$ cat src/rtl/store_array_pkg.sv
// Shared types and helpers for the store_array slice: FSM state encoding,
// column-pointer width and the row/column to output-bit index mapping.
package store_array_pkg;

  typedef enum logic [0:0] {
    ST_LOAD   = 1'b0,
    ST_COMMIT = 1'b1
  } state_t;

  // Pointer width never drops below one bit, so a single-column array still has a port.
  function automatic int ptr_width(input int cols);
    return (cols <= 1) ? 1 : $clog2(cols);
  endfunction

  function automatic int bit_idx(input int r, input int c, input int cols);
    return r * cols + c;
  endfunction

endpackage

$ cat src/rtl/store_array_col.sv
// One ROWS-wide column register with synchronous clear and write enable.
// Used both for the visible matrix and for the optional shadow copy.
module store_array_col #(
  parameter int ROWS = 2
) (
  input  logic            clk,
  input  logic            rst_n,
  input  logic            clr,
  input  logic            we,
  input  logic [ROWS-1:0] d,
  output logic [ROWS-1:0] q
);

  always_ff @(posedge clk) begin
    if (!rst_n || clr) begin
      q <= '0;
    end else if (we) begin
      q <= d;
    end
  end

endmodule

$ cat src/rtl/store_array.sv
// ROWS x COLS bit-matrix store loaded one column per beat, committed per frame.
// Define STORE_ARRAY_SHADOW_EN to stage beats in a shadow copy and update out atomically.
module store_array
  import store_array_pkg::*;
#(
  parameter int  ROWS = 2,
  parameter int  COLS = 2,
  localparam int PW   = ptr_width(COLS)
) (
  input  logic                 clk,
  input  logic                 rst_n,
  input  logic [ROWS-1:0]      dat,
  input  logic                 dat_valid,
  output logic                 dat_ready,
  input  logic                 restart,
  input  logic                 clr,
  output logic [PW-1:0]        col_ptr,
  output logic                 load_done,
  output logic [ROWS*COLS-1:0] out,
  output state_t               state_dbg
);

  // Handshake: a beat transfers on a rising edge where dat_valid && dat_ready.
  // dat_ready depends only on state and restart, never on dat_valid.
  state_t          state;
  logic            accept;
  logic            last_col;
  logic [ROWS-1:0] col_q [COLS];

  assign dat_ready = (state == ST_LOAD) && !restart;
  assign accept    = dat_valid && dat_ready;
  assign last_col  = (col_ptr == PW'(COLS - 1));
  assign state_dbg = state;

  always_ff @(posedge clk) begin
    if (!rst_n || clr) begin
      state     <= ST_LOAD;
      col_ptr   <= '0;
      load_done <= 1'b0;
    end else begin
      case (state)
        ST_LOAD: begin
          load_done <= 1'b0;
          if (restart) begin
            col_ptr <= '0;
          end else if (accept) begin
            if (last_col) begin
              col_ptr   <= '0;
              state     <= ST_COMMIT;
              load_done <= 1'b1;
            end else begin
              col_ptr <= col_ptr + 1'b1;
            end
          end
        end
        ST_COMMIT: begin
          state     <= ST_LOAD;
          load_done <= 1'b0;
        end
        default: begin
          state     <= ST_LOAD;
          load_done <= 1'b0;
        end
      endcase
    end
  end

`ifdef STORE_ARRAY_SHADOW_EN
  logic            commit;
  logic [ROWS-1:0] shadow_q [COLS];

  assign commit = (state == ST_COMMIT);
`endif

  for (genvar c = 0; c < COLS; c++) begin : g_col
    logic wr;
    assign wr = accept && (col_ptr == PW'(c));

`ifdef STORE_ARRAY_SHADOW_EN
    store_array_col #(.ROWS(ROWS)) u_shadow (
      .clk   (clk),
      .rst_n (rst_n),
      .clr   (clr),
      .we    (wr),
      .d     (dat),
      .q     (shadow_q[c])
    );

    // Visible column only moves when the whole frame is committed.
    store_array_col #(.ROWS(ROWS)) u_out (
      .clk   (clk),
      .rst_n (rst_n),
      .clr   (clr),
      .we    (commit),
      .d     (shadow_q[c]),
      .q     (col_q[c])
    );
`else
    store_array_col #(.ROWS(ROWS)) u_out (
      .clk   (clk),
      .rst_n (rst_n),
      .clr   (clr),
      .we    (wr),
      .d     (dat),
      .q     (col_q[c])
    );
`endif
  end

  always_comb begin
    out = '0;
    for (int r = 0; r < ROWS; r++) begin
      for (int c = 0; c < COLS; c++) begin
        out[bit_idx(r, c, COLS)] = col_q[c][r];
      end
    end
  end

endmodule

$ cat config.mk
export PLATFORM = asap7
export DESIGN_NAME = store_array
export DESIGN_NICKNAME = d
export VERILOG_FILES = /design/src/rtl/store_array_pkg.sv /design/src/rtl/store_array_col.sv /design/src/rtl/store_array.sv
export SDC_FILE = /design/constraint.sdc
export NUM_CORES = 1
export LEC_CHECK = 0
export BUFFER_PORTS_ARGS = -buffer_cell BUFx2_ASAP7_75t_R
export CORE_AREA = 1.5 1.5 5.6 5.8
export CORNER = TC
export DETAILED_ROUTE_END_ITERATION = 7
export DIE_AREA = 0 0 7.1 7.3
export GPL_ROUTABILITY_DRIVEN = 0
export PLACE_DENSITY_LB_ADDON = 0.05
export SYNTH_ARGS = -nofsm -noshare
export SYNTH_HDL_FRONTEND = slang
export SYNTH_SLANG_ARGS = --single-unit
$ cat constraint.sdc
# times in ps, capacitances in fF
create_clock -name clk -period 295 [get_ports clk]
set_input_delay 59 -clock clk [delete_from_list [all_inputs] [get_ports clk]]
set_output_delay 59 -clock clk [all_outputs]
set_load 2 [all_outputs]
## Word level (Yosys, flattened, before mapping)

Cells that the tools add are included.

| operators by class | value |
|---|---|
| $add $sub $neg | 1 |
| multiplexer cells | 7 |
| bitwise operators | 2 |
| reductions and logical operators | 9 |

Operator list:

| cell | count |
|---|---|
| 1-bit 2-to-1 mux | 6 |
| 1-bit logical AND | 4 |
| 1-bit zero test | 2 |
| 1-bit NOT | 2 |
| 1-bit one-hot mux with 2 select lines | 1 |
| 2-bit AND reduction | 1 |
| 2-bit nonzero test | 1 |
| 1-bit adder (second input constant) | 1 |
| 1-bit logical OR | 1 |

| storage, ports and cells | value |
|---|---|
| flip-flop bits (word level) | 6 |
| input port bits | 7 |
| output and inout bits | 8 |
| logic and storage cells | 23 |

## Depth between registers and ports, before layout

Gate-level depths: netlist of run 1.

| logic depth | value |
|---|---|
| depth in word-level cells | 6 |
| gate-level depth with buffers | 3 |
| gate-level depth less buffers | 3 |

## Hierarchy

From an unflattened synthesis of run 1, not the netlist that was laid out.

| unflattened totals | value |
|---|---|
| cell total of the unflattened synthesis | 38 |
| area, all modules | 4.345 µm² |

Modules (own cells, without submodules):

| module | times used | cells an instance | area each (µm²) | seq. area each (µm²) |
|---|---|---|---|---|
| store_array_col | 2 | 11 | 1.298 | 0.583 |
| store_array | 1 | 16 | 1.750 | 0.583 |

## Worst setup path before layout of run 1

Ideal clock, no wire load.

| timing path | value |
|---|---|
| path type | flip-flop to flip-flop |
| start | register state (netlist: state_dbg) |
| end | register g_col[0].u_out.q[0] |
| library setup time | 21.6 ps |
| data arrival time | 152.8 ps |
| required time | 273.4 ps |
| setup slack | 120.5 ps |
| stages on the path, launching flop included | 4 |
| buffers on the path | 0 |
| period minus slack after synthesis | 174.5 ps |
| path through | DFFHQNx1 INVx4 OR4x2 AOI211x1 |

| on the way | value |
|---|---|
| cells in the longest elaborated chain, start to end | 4 |

Ends and longest elaborated chain:

| what | line | RTL |
|---|---|---|
| from (decl) | store_array.sv:25 | `state_t state;` |
| from (signal assigned) | store_array.sv:37 | `state <= ST_LOAD;` |
| from (signal assigned) | store_array.sv:49 | `state <= ST_COMMIT;` |
| from (signal assigned) | store_array.sv:57 | `state <= ST_LOAD;` |
| 1-bit NOT (no line) | - |  |
| 1-bit logical AND | store_array.sv:30 | `assign dat_ready = (state == ST_LOAD) && !restart;` |
| 1-bit logical AND | store_array.sv:31 | `assign accept = dat_valid && dat_ready;` |
| 1-bit logical AND | store_array.sv:77 | `assign wr = accept && (col_ptr == PW'(c));` |
| to (signal assigned) | store_array_col.sv:16 | `q <= '0;` |
| to (signal assigned) | store_array_col.sv:18 | `q <= d;` |
| to (decl) | store_array_col.sv:11 | `output logic [ROWS-1:0] q` |

Every way passes these cells.
A chain may end at the register's enable or synchronous reset.

## Final worst setup path of run 1

| timing path | value |
|---|---|
| start | register state (netlist: state_dbg) |
| end | output port dat_ready |

| on the way | value |
|---|---|
| cells in the longest elaborated chain, start to end | 2 |

Ends and longest elaborated chain:

| what | line | RTL |
|---|---|---|
| 1-bit NOT (no line) | - |  |
| 1-bit logical AND | store_array.sv:30 |  |
| to (decl) | store_array.sv:14 | `output logic dat_ready,` |

Every way passes these cells.

==> results of run 1 <==
state kept, by name, indices dropped and copies added (netlist names):
name and flops:
g_col.u_out.q 4, col_ptr 1, state_dbg 1
metal layers:
layer / global-route usage, % / vias up
M7: 0 / -
M6: 0 / 0
M5: 1.357 / 0
M4: 2.514 / 9
M3: 4.540 / 23
M2: 3.644 / 180
M1: - / 151
cell usage after synthesis:
cell | count | share of area (%)
AND2x2 | 3 | 6.1
AND4x1 | 1 | 2.4
AND5x1 | 2 | 5.4
AO21x1 | 1 | 2.0
AOI211x1 | 2 | 8.1
AOI21x1 | 1 | 2.7
BUFx2 | 1 | 1.7
DFFHQNx1 | 6 | 40
INVx1 | 8 | 8.1
INVx2 | 1 | 1.3
INVx4 | 1 | 2.0
INVx5 | 1 | 2.4
NAND2x1 | 1 | 2.0
OA211x2 | 2 | 5.4
OR2x2 | 1 | 2.0
OR4x2 | 1 | 2.7
OR5x1 | 2 | 5.4
power by group through the flow:
stage               clock [mW]  sequential, mW  combinational, mW
finish                  0.0182          0.0253            0.00692
floorplan                    0          0.0259            0.00380
CTS                     0.0184          0.0253            0.00697
detailed placement           0          0.0259            0.00693
global placement             0          0.0259            0.00689
global route            0.0195          0.0253            0.00722
metrics by stage:
step                      setup slack [ps]  cell area, um2  hold slack (ps)  cells  utilization [%]
final                                74.01           6.371            56.01     81            38.84
after global routing                 69.86           6.371            56.59     81            38.84
after CTS                            73.29           6.371            56.33     81            38.84
after detailed placement             96.97           6.153            58.67     78            37.51
after global placement               98.84           6.153            58.91     78            37.51
after floorplan                      120.5           4.330            56.64     35                -
worst max path at each step:
stage | cells past startpoint | endpoint | slack, ps
2_1_floorplan | 3 | g_col[0].u_out.q[0] | 121
3_3_place_gp | 4 | dat_ready | 99
3_5_place_dp | 4 | dat_ready | 97
4_1_cts | 2 | dat_ready | 73
5_1_grt | 2 | dat_ready | 70
6_report | 2 | dat_ready | 74
area by class of cell:
| cell class | instances | area (um2) |
|---|---|---|
| tap | 30 | 0.8748 |
| multi-input combinational | 17 | 1.910 |
| sequential | 6 | 1.750 |
| timing repair buffer | 14 | 1.021 |
| fill | 97 | 10.03 |
| clock buffer | 3 | 0.2187 |
| inverter | 11 | 0.5978 |
worst max-delay path: stages (launching register included):
cell and delay, ps:
DFFHQNx1 73, AND2x2 32, BUFx2 21
cells in the final DEF (no fill, tap or decap):
master	instances
AND5x1	2
INVx4	1
INVx5	1
AOI211x1	2
AND2x2	3
AO21x1	1
OR4x2	1
INVx1	8
BUFx2	17
OR2x2	1
OA211x2	2
AND4x1	1
AOI21x1	1
NAND2x1	1
OR5x1	2
INVx2	1
DFFHQNx1	6
kinds of logic (layout without fill, tap and decap cells):
group | count (synthesis) | after routing | share of synthesized area, %
AO/OA/AOI/OAI | 6 | 6 | 18.18
buffers and inverters | 12 | 28 | 15.49
flip-flops | 6 | 6 | 40.40
AND/OR/NAND/NOR | 11 | 11 | 25.93
==> impl_results.md, run 1 <==
* Layout cell share with drive strength beyond 1 at 52.94%
* Standard-cell rows at 15
* Antenna cells at 0
* Sequential cell area fraction in the yosys report at 40.40%
* DRT antenna net count at 0
* Worst reg2reg endpoint: g_col[1].u_out.q[1]
* CP arrival at 162 ps
* Vias in the first global route at 356
* Mapped Cells at 35
* Global route total overflow at 0
* Post-CTS Setup Bufs at 0
* 1st-iter DRT viols at 19
* M2 WL at 31 um
* CP Data Required Time at 236 ps
* Worst setup SP type: flip-flop
* Register clock-pin slew on the reported worst setup and hold paths at 12 ps
* Internal at 0.03850 mW
* Post-synthesis cell area at 4.330 um2
* Outcome: finished, final reports clean
* Crit. End Element: output port
* Worst Tran Pin Value at 61.73 ps
* R2R setup slack at 114 ps
* Core footprint at 16.40 um2
* Synth warn at 1
* Die W at 7.100 um
* PortBufs at 14
* WL/cell at 1.136 um
* Reg2Reg Depth at 3
* M3 WL post-DR at 43 um
* Clock Power Share at 36.1%
* Vias per inst at 4.481
* DRC Markers at 0
* DP HPWL at 82 um
* Worst reg2reg startpoint: state_dbg
* Hold path endpoint: col_ptr
* RSZ-0062 raised after global routing: no
* Pwr Density at 7925 mW/mm2
* Worst-skew pair later-pin latency at 35 ps
* Clk buf depth at 2
* Comb pwr share at 13.7%
* CTS resizes at 0
* Max-cap violations at 0
* Total routed wirelength at 92 um
* Mean post-synth cell area at 0.1237 um2
* Syn nets at 42
* WHS Path Cells at 3
* Hold buffer count at cts at 0
* Setup violators final at 0
* CTS tree: built
* Final Max Slew Viols at 0
* Io pins at 15
* Minimum clock period at 221.0 ps
* Pin count of the biggest net entering global routing at 7
* Top Metal Used: M5
* Hold Vio Cnt, Final at 0
* Initial cell density of the core at 26.40%
* CP Class: flip-flop to output port
* Max_slew headroom at 80.71%
* Synth unique cells at 17
* Num Clock Sinks at 6
* First-pass GRT wire length at 149 um
* Max VDD drop at 1.730 mV
* Critical path startpoint: state_dbg
* Sequential share of power at 50.2%
* # nets final at 60
* Synth Register Bits at 6
* Area growth syn-to-layout at 47.15%
* Fin crit share at 74.91%
* Leakage dissipation at 5.111 nW
* Root Buffer: BUFx2
* CP Max Fanout at 6
* Pre-Repair DR Iteration Count at 2
* Tot Pwr at 0.05050 mW
* M4 WL at 11 um
* Min-delay src: rst_n
* H-tree depth at 1
* Die Area at 51.83 um2
* Clk_skew at 1.347 ps
* Peak Freq at 4525 MHz
* Hold crit path type: input pin to flip-flop
* Num CTS Buffers at 3
* Vias after detailed routing at 363
* Height of the die at 7.300 um
* Psw at 0.01199 mW
* Sw frac at 23.74%
* Setup TNS at 0 ps
* Global Route Usage Sum at 2.420%
(Power assumes the default switching activity.)
==> inputs of run 2 (changes only) <==
--- a/config.mk
+++ b/config.mk
@@ -5,11 +5,12 @@
 export SDC_FILE = /design/constraint.sdc
 export NUM_CORES = 1
 export LEC_CHECK = 0
+export ABC_AREA = 1
 export BUFFER_PORTS_ARGS = -buffer_cell BUFx2_ASAP7_75t_R
-export CORE_AREA = 1.5 1.5 5.6 5.8
+export CORE_MARGIN = 1.5
+export CORE_UTILIZATION = 28
 export CORNER = TC
 export DETAILED_ROUTE_END_ITERATION = 7
-export DIE_AREA = 0 0 7.1 7.3
 export GPL_ROUTABILITY_DRIVEN = 0
 export PLACE_DENSITY_LB_ADDON = 0.05
 export SYNTH_ARGS = -nofsm -noshare
==> constraint.sdc (replaced) <==
# times in ps, capacitances in fF
create_clock -name clk -period 190 [get_ports clk]
set_input_delay 38 -clock clk [delete_from_list [all_inputs] [get_ports clk]]
set_output_delay 38 -clock clk [all_outputs]
set_load 2 [all_outputs]
==> run 2 against run 1 <==
  * Combinational power up 130%
  * First-iteration DRC count down 100%
  * Cell count up 8.6%
  * Critical endpoint unchanged
  * Synthesized cell count up 8.6%
  * Non-clock buffer count up 4
  * Global-route usage up 0.084 points
  * Via count up 4.7%
  * Sequential share of layout area down 3.8 points
  * Power up 68%
  * Sequential cell count unchanged
  * Die area down 0.12%
==> impl_results.md, run 2 <==
* CP Data Required Time at 152 ps (was 236 ps)
* Max-cap violations at 0 (unchanged)
* First-pass GRT wire length at 151 um (was 149 um)
* # nets final at 67 (was 60)
* Utilization after layout at 43.90% (was 38.84%)
* Setup violators final at 0 (unchanged)
* CTS tree: built (unchanged)
* Ys flop type: DFFHQNx1 (unchanged)
* Fin crit share at 96.70%
* Leakage dissipation at 6.428 nW (was 5.111 nW)
* Peak Freq at 5443 MHz
* Syn nets at 45 (was 42)
* Area occupied by registers at 1.750 um2 (unchanged)
* M3 WL post-DR at 38 um (was 43 um)
* Final instance area at 7.392 um2 (was 6.371 um2)
* Clk buf depth at 2 (unchanged)
* Clock Power Share at 34.8% (was 36.1%)
* Area growth syn-to-layout at 50.00% (was 47.15%)
* CP Class: flip-flop to output port (unchanged)
* Most frequent cells in the layout: BUFx2, INVx1, DFFHQNx1, OAI21x1 (was BUFx2, INVx1, DFFHQNx1, AND2x2)
* 1st-iter DRT viols at 0 (was 19)
* Worst setup SP type: flip-flop (unchanged)
* Synth Register Bits at 6 (unchanged)
* Psw at 0.02272 mW (was 0.01199 mW)
* Pre-Repair DR Iteration Count at 1 (was 2)
* Die W at 7.195 um (was 7.100 um)
* Top Metal Used: M5 (unchanged)
* M4 WL at 8 um (was 11 um)
* Antenna cells at 0 (unchanged)
* Post-synthesis cell area at 4.928 um2 (was 4.330 um2)
* Fillers at 91 (was 97)
* Outcome: finished, final reports clean (unchanged)
* Initial cell density of the core at 29.26% (was 26.40%)
* Pin count of the biggest net entering global routing at 7 (unchanged)
* Commonest non-fill, non-tap cell in the layout: BUFx2 (unchanged)
* Setup TNS at 0 ps (unchanged)
* Sw frac at 26.87% (was 23.74%)
* Root Buffer: BUFx2 (unchanged)
* Hold Vio Cnt, Final at 0 (unchanged)
* Hold buffer count at cts at 0 (unchanged)
* Die Area at 51.77 um2 (was 51.83 um2)
* Synth warn at 1 (unchanged)
* Mean post-synth cell area at 0.1297 um2 (was 0.1237 um2)
* Vias in the first global route at 373 (was 356)
* DRT antenna net count at 0 (unchanged)
* Core footprint at 16.84 um2 (was 16.40 um2)
* Num CTS Buffers at 3 (unchanged)
* Most instantiated cells after synthesis: INVx1, DFFHQNx1, OAI21x1, AOI21x1, NAND2x1 (was INVx1, DFFHQNx1, AND2x2)
* Max VDD drop at 1.961 mV (was 1.730 mV)
* Io pins at 15 (unchanged)
* Area leader, netlist: DFFHQNx1 (unchanged)
* Worst-skew pair later-pin latency at 36 ps (was 35 ps)
* Clk_skew at 1.496 ps (was 1.347 ps)
* Pwr Density at 11440 mW/mm2 (was 7925 mW/mm2)
* Hold crit path type: input pin to flip-flop (unchanged)
* Layout cell share with drive strength beyond 1 at 50.00% (was 52.94%)
* Worst Tran Pin Value at 54.19 ps (was 61.73 ps)
* DP HPWL at 81.40 um (was 82 um)
* Multi-input combinational cell area at 2.624 um2 (was 1.910 um2)
* WL/cell at 1.034 um (was 1.136 um)
* Vias per inst at 4.318 (was 4.481)
* H-tree depth at 1 (unchanged)
* Global route total overflow at 0 (unchanged)
* Sequential share of power at 46.3% (was 50.2%)
* PortBufs at 14 (unchanged)
* Internal at 0.06185 mW (was 0.03850 mW)
* Total routed wirelength at 91 um (was 92 um)
* Final Max Slew Viols at 0 (unchanged)
* Minimum clock period at 183.7 ps
* Global Route Usage Sum at 2.504% (was 2.420%)
* Tot Pwr at 0.08458 mW (was 0.05050 mW)
* Top cells by area, synth: DFFHQNx1, OAI21x1, AOI21x1 (was DFFHQNx1, AOI211x1, INVx1)
* Crit. End Element: output port (unchanged)
* Mapped Cells at 38 (was 35)
* Standard-cell rows at 15 (unchanged)
* Height of the die at 7.195 um (was 7.300 um)
* Sequential cell area fraction in the yosys report at 35.50% (was 40.40%)
* Vias after detailed routing at 380 (was 363)
* DRC Markers at 0 (unchanged)
* Synth unique cells at 15 (was 17)
* CP Max Fanout at 4 (was 6)
* Comb pwr share at 19.0% (was 13.7%)
* Ys async rst share at 0% (unchanged)
* Num Clock Sinks at 6 (unchanged)
* Most common cell in the synthesized netlist: INVx1 (unchanged)
* Largest register by flop count: g_col.u_out.q (unchanged)
* Synth top area share at 35.50% (was 40.40%)
* Max_slew headroom at 83.07% (was 80.71%)
* Placed Area at 6.838 um2 (was 6.153 um2)
* Register clock-pin slew on the reported worst setup and hold paths at 13 ps (was 12 ps)
* M2 WL at 34 um (was 31 um)
* Max reg flops at 4 (unchanged)
* CP arrival at 146 ps (was 162 ps)
[run 2: area by class of cell]
type	instances	share of cell area, %
multi-input cells	22	35.50
inverters	9	6.509
flip-flops and latches	6	23.67
well taps	30	11.83
clock buffers	3	2.959
repair buffers	18	19.53
[run 2: logic make-up after synthesis]
| group | after synthesis | share of synthesized area [%] |
|---|---|---|
| DFF | 6 | 35.50 |
| AOI/OAI and AO/OA | 10 | 23.37 |
| buffers and inverters | 10 | 11.24 |
| and+or+nand+nor | 12 | 29.88 |
[run 2: power groups by stage]
stage          combinational [mW]  clock (mW)  sequential [mW]
2_1_floorplan             0.00940           0           0.0403
3_3_place_gp               0.0150           0           0.0402
3_5_place_dp               0.0151           0           0.0401
4_1_cts                    0.0152      0.0303           0.0391
5_1_grt                    0.0168      0.0320           0.0391
6_report                   0.0160      0.0294           0.0391
[run 2: worst max-delay path, stage by stage, from the launching register on]
cell	delay (ps)
DFFHQNx1	59
INVx3	17
NOR2x2	13
BUFx6f	19
[run 2: final timing paths]
path	start	endpoint	slack, ps	depth (start not counted)
max	state_dbg	dat_ready	6	3
min	dat[1]	g_col[0].u_out.q[1]	30	3
max reg2reg	state_dbg	g_col[1].u_out.q[0]	25	6
min reg2reg	g_col[1].u_out.q[1]	g_col[1].u_out.q[1]	64	3
[run 2: per-layer routing]
metal | global-route usage (%) | vias to the layer above
M3 | 4.104 | 22
M4 | 1.882 | 10
M2 | 4.261 | 190
M5 | 2.331 | 0
M1 | - | 158
M6 | 0 | 0
M7 | 0 | -
[run 2: what timing repair did]
| action | CTS | global route |
|---|---|---|
| setup buffers | 2 | 1 |
| setup endpoints to repair | 1 | 1 |
| hold endpoints to repair | 0 | 0 |
| resized for setup | 0 | 2 |
[run 2: through the flow]
stage / cells / hold WS (ps) / worst slack [ps]
6_report: 88 / 30.37 / 6.263
5_1_grt: 88 / 28.76 / -0.5711
4_1_cts: 87 / 29.51 / 0.8600
3_5_place_dp: 82 / 63.74 / 22.09
3_3_place_gp: 82 / 63.39 / 21.84
2_1_floorplan: 38 / 47.13 / 14.99
==> inputs of run 3 (changes only) <==
--- a/config.mk
+++ b/config.mk
@@ -7,8 +7,10 @@
 export LEC_CHECK = 0
 export ABC_AREA = 1
 export BUFFER_PORTS_ARGS = -buffer_cell BUFx2_ASAP7_75t_R
+export CELL_PAD_IN_SITES_DETAIL_PLACEMENT = 1
+export CELL_PAD_IN_SITES_GLOBAL_PLACEMENT = 2
 export CORE_MARGIN = 1.5
-export CORE_UTILIZATION = 28
+export CORE_UTILIZATION = 25
 export CORNER = TC
 export DETAILED_ROUTE_END_ITERATION = 7
 export GPL_ROUTABILITY_DRIVEN = 0
==> run 3 against run 2 <==
  * Wire length rose by 6.6%
  * Sequential power barely moved
  * Design area fell by 0.79%
  * First-iteration DRC count did not move
  * Hold slack improved by 1.4 ps
  * Via count fell by 5.0%
  * Setup slack improved by 0.80 ps
  * Die area rose by 6.9%
  * Power fell by 1.4%
  * Sequential cell count did not move
  * Clock-buffer cell count did not move
==> impl_results.md, run 3 (synthesis gave the netlist of run 2 again) <==
* Outcome: finished, final reports clean (unchanged)
* CP Class: flip-flop to output port (unchanged)
* CP arrival at 145 ps (was 146 ps)
* Sw frac at 26.22% (was 26.87%)
* Sequential share of power at 47.0% (was 46.3%)
* CTS tree: built (unchanged)
* Clk buf depth at 2 (unchanged)
* WHS Path Cells at 3 (unchanged)
* Max_slew headroom at 83.58% (was 83.07%)
* Clock Power Share at 34.2% (was 34.8%)
* Reg2Reg Depth at 5 (was 6)
* Fin crit share at 96.28% (was 96.70%)
* Peak Freq at 5466 MHz (was 5443 MHz)
* Utilization after layout at 41.40% (was 43.90%)
* Crit. End Element: output port (unchanged)
* Internal at 0.06155 mW (was 0.06185 mW)
* Most frequent cells in the layout: BUFx2, INVx1, DFFHQNx1, OAI21x1, BUFx3 (was BUFx2, INVx1, DFFHQNx1, OAI21x1)
* Die W at 7.439 um (was 7.195 um)
* Pwr Density at 11380 mW/mm2 (was 11440 mW/mm2)
* Max reg flops at 4 (unchanged)
* DP HPWL at 90.40 um (was 81.40 um)
* Antenna cells at 0 (unchanged)
* Clk_skew at 1.493 ps (was 1.496 ps)
* Hold crit path type: input pin to flip-flop (unchanged)
* Root Buffer: BUFx2 (unchanged)
* RSZ-0062 raised after global routing: no
* DRT antenna net count at 0 (unchanged)
* Fillers at 128 (was 91)
* DRC Markers at 0 (unchanged)
* Min-delay src: dat[0] (was dat[1])
* Pre-Repair DR Iteration Count at 1 (unchanged)
* M3 WL post-DR at 41 um (was 38 um)
* Global route total overflow at 0 (unchanged)
* Psw at 0.02187 mW (was 0.02272 mW)
* Area occupied by registers at 1.750 um2 (unchanged)
* Worst Tran Pin Value at 52.55 ps (was 54.19 ps)
* CP Max Fanout at 4 (unchanged)
* Largest register by flop count: g_col.u_out.q (unchanged)
* Area growth syn-to-layout at 48.82% (was 50.00%)
* First-pass GRT wire length at 172 um (was 151 um)
* H-tree depth at 1 (unchanged)
* Num CTS Buffers at 3 (unchanged)
* 1st-iter DRT viols at 0 (unchanged)
* Worst setup SP type: flip-flop (unchanged)
* WL/cell at 1.102 um (was 1.034 um)
* Leakage dissipation at 6.326 nW (was 6.428 nW)
* Multi-input combinational cell area at 2.624 um2 (unchanged)
* Layout cell share with drive strength beyond 1 at 50.00% (unchanged)
* M2 WL at 38 um (was 34 um)
* Height of the die at 7.439 um (was 7.195 um)
* Die Area at 55.34 um2 (was 51.77 um2)
* Max-cap violations at 0 (unchanged)
* M4 WL at 11 um (was 8 um)
* Hold Vio Cnt, Final at 0 (unchanged)
* Num Clock Sinks at 6 (unchanged)
* Hold path endpoint: g_col[0].u_out.q[0] (was g_col[0].u_out.q[1])
* Initial cell density of the core at 27.82% (was 29.26%)
* Total routed wirelength at 97 um (was 91 um)
* Final Max Slew Viols at 0 (unchanged)
* Comb pwr share at 18.8% (was 19.0%)
* Setup violators final at 0 (unchanged)
* Vias after detailed routing at 361 (was 380)
* # nets final at 67 (unchanged)
* Standard-cell rows at 15 (unchanged)
* R2R setup slack at 25 ps (about the same)
* CP Data Required Time at 152 ps (about the same)
* PortBufs at 14 (unchanged)
* Vias in the first global route at 418 (was 373)
* Final instance area at 7.334 um2 (was 7.392 um2)
* Placed Area at 6.838 um2 (unchanged)
* Vias per inst at 4.102 (was 4.318)
* Register clock-pin slew on the reported worst setup and hold paths at 12 ps (was 13 ps)
* Setup TNS at 0 ps (unchanged)
* Minimum clock period at 182.9 ps (was 183.7 ps)
* Worst reg2reg startpoint: col_ptr (was state_dbg)
* Max VDD drop at 2.729 mV (was 1.961 mV)
* Core footprint at 17.71 um2 (was 16.84 um2)
* Worst reg2reg endpoint: g_col[0].u_out.q[1] (was g_col[1].u_out.q[0])
* Commonest non-fill, non-tap cell in the layout: BUFx2 (unchanged)
* Pin count of the biggest net entering global routing at 7 (unchanged)
* Worst-skew pair later-pin latency at 35 ps (was 36 ps)
* Io pins at 15 (unchanged)
* Global Route Usage Sum at 2.474% (was 2.504%)
-- run 3: cell types whose count changed in the layout (fill, tap and decap cells not counted) --
| cell | delta |
|---|---|
| BUFx6f | -1 |
| BUFx3 | +1 |
-- run 3: stage by stage --
stage,cells,hold WS [ps],power (mW),setup slack (ps)
after CTS,86,31.89,0.08374,1.171
after global routing,88,31.55,0.08675,0.1693
final,88,31.75,0.08342,7.062
after detailed placement,82,65.00,0.05533,21.59
after global placement,82,62.99,0.05523,21.64
after floorplan,38,47.13,0.04967,14.99
-- run 3: critical path, cell delays in order (launching register included) --
cell and delay, ps:
DFFHQNx1 59, INVx3 17, NOR2x2 12, BUFx3 21
-- run 3: metal layers --
layer / global-route usage, % / vias up / share of wire [%]
M1: - / 158 / -
M2: 4.241 / 178 / 39
M3: 4.183 / 18 / 42
M4: 2.460 / 7 / 11
M5: 1.470 / 0 / 6.2
M6: 0 / 0 / 0
M7: 0 / - / 0
-- run 3: cell type report --
type	instances	share of cell area, %
multi-input cells	22	35.79
flip-flops and latches	6	23.86
repair buffers	18	18.89
well taps	30	11.93
inverters	9	6.561
clock buffers	3	2.982
-- run 3: what timing repair did --
item	CTS	global route
hold buffers	0	0
resized for setup	0	1
setup buffers	1	2
endpoints found under the setup margin	1	1
-- run 3: worst max path at each step --
stage,from,endpoint
after floorplan,col_ptr,g_col[0].u_out.q[0]
after global placement,col_ptr,g_col[0].u_out.q[1]
after detailed placement,col_ptr,g_col[0].u_out.q[1]
after CTS,state_dbg,dat_ready
after global routing,state_dbg,dat_ready
final,state_dbg,dat_ready
-- run 3: power groups by stage --
stage / Clock (mW) / Sequential (mW) / Combinational (mW)
2_1_floorplan: 0 / 0.0403 / 0.00940
3_3_place_gp: 0 / 0.0401 / 0.0151
3_5_place_dp: 0 / 0.0401 / 0.0152
4_1_cts: 0.0293 / 0.0392 / 0.0153
5_1_grt: 0.0310 / 0.0391 / 0.0166
6_report: 0.0285 / 0.0392 / 0.0157
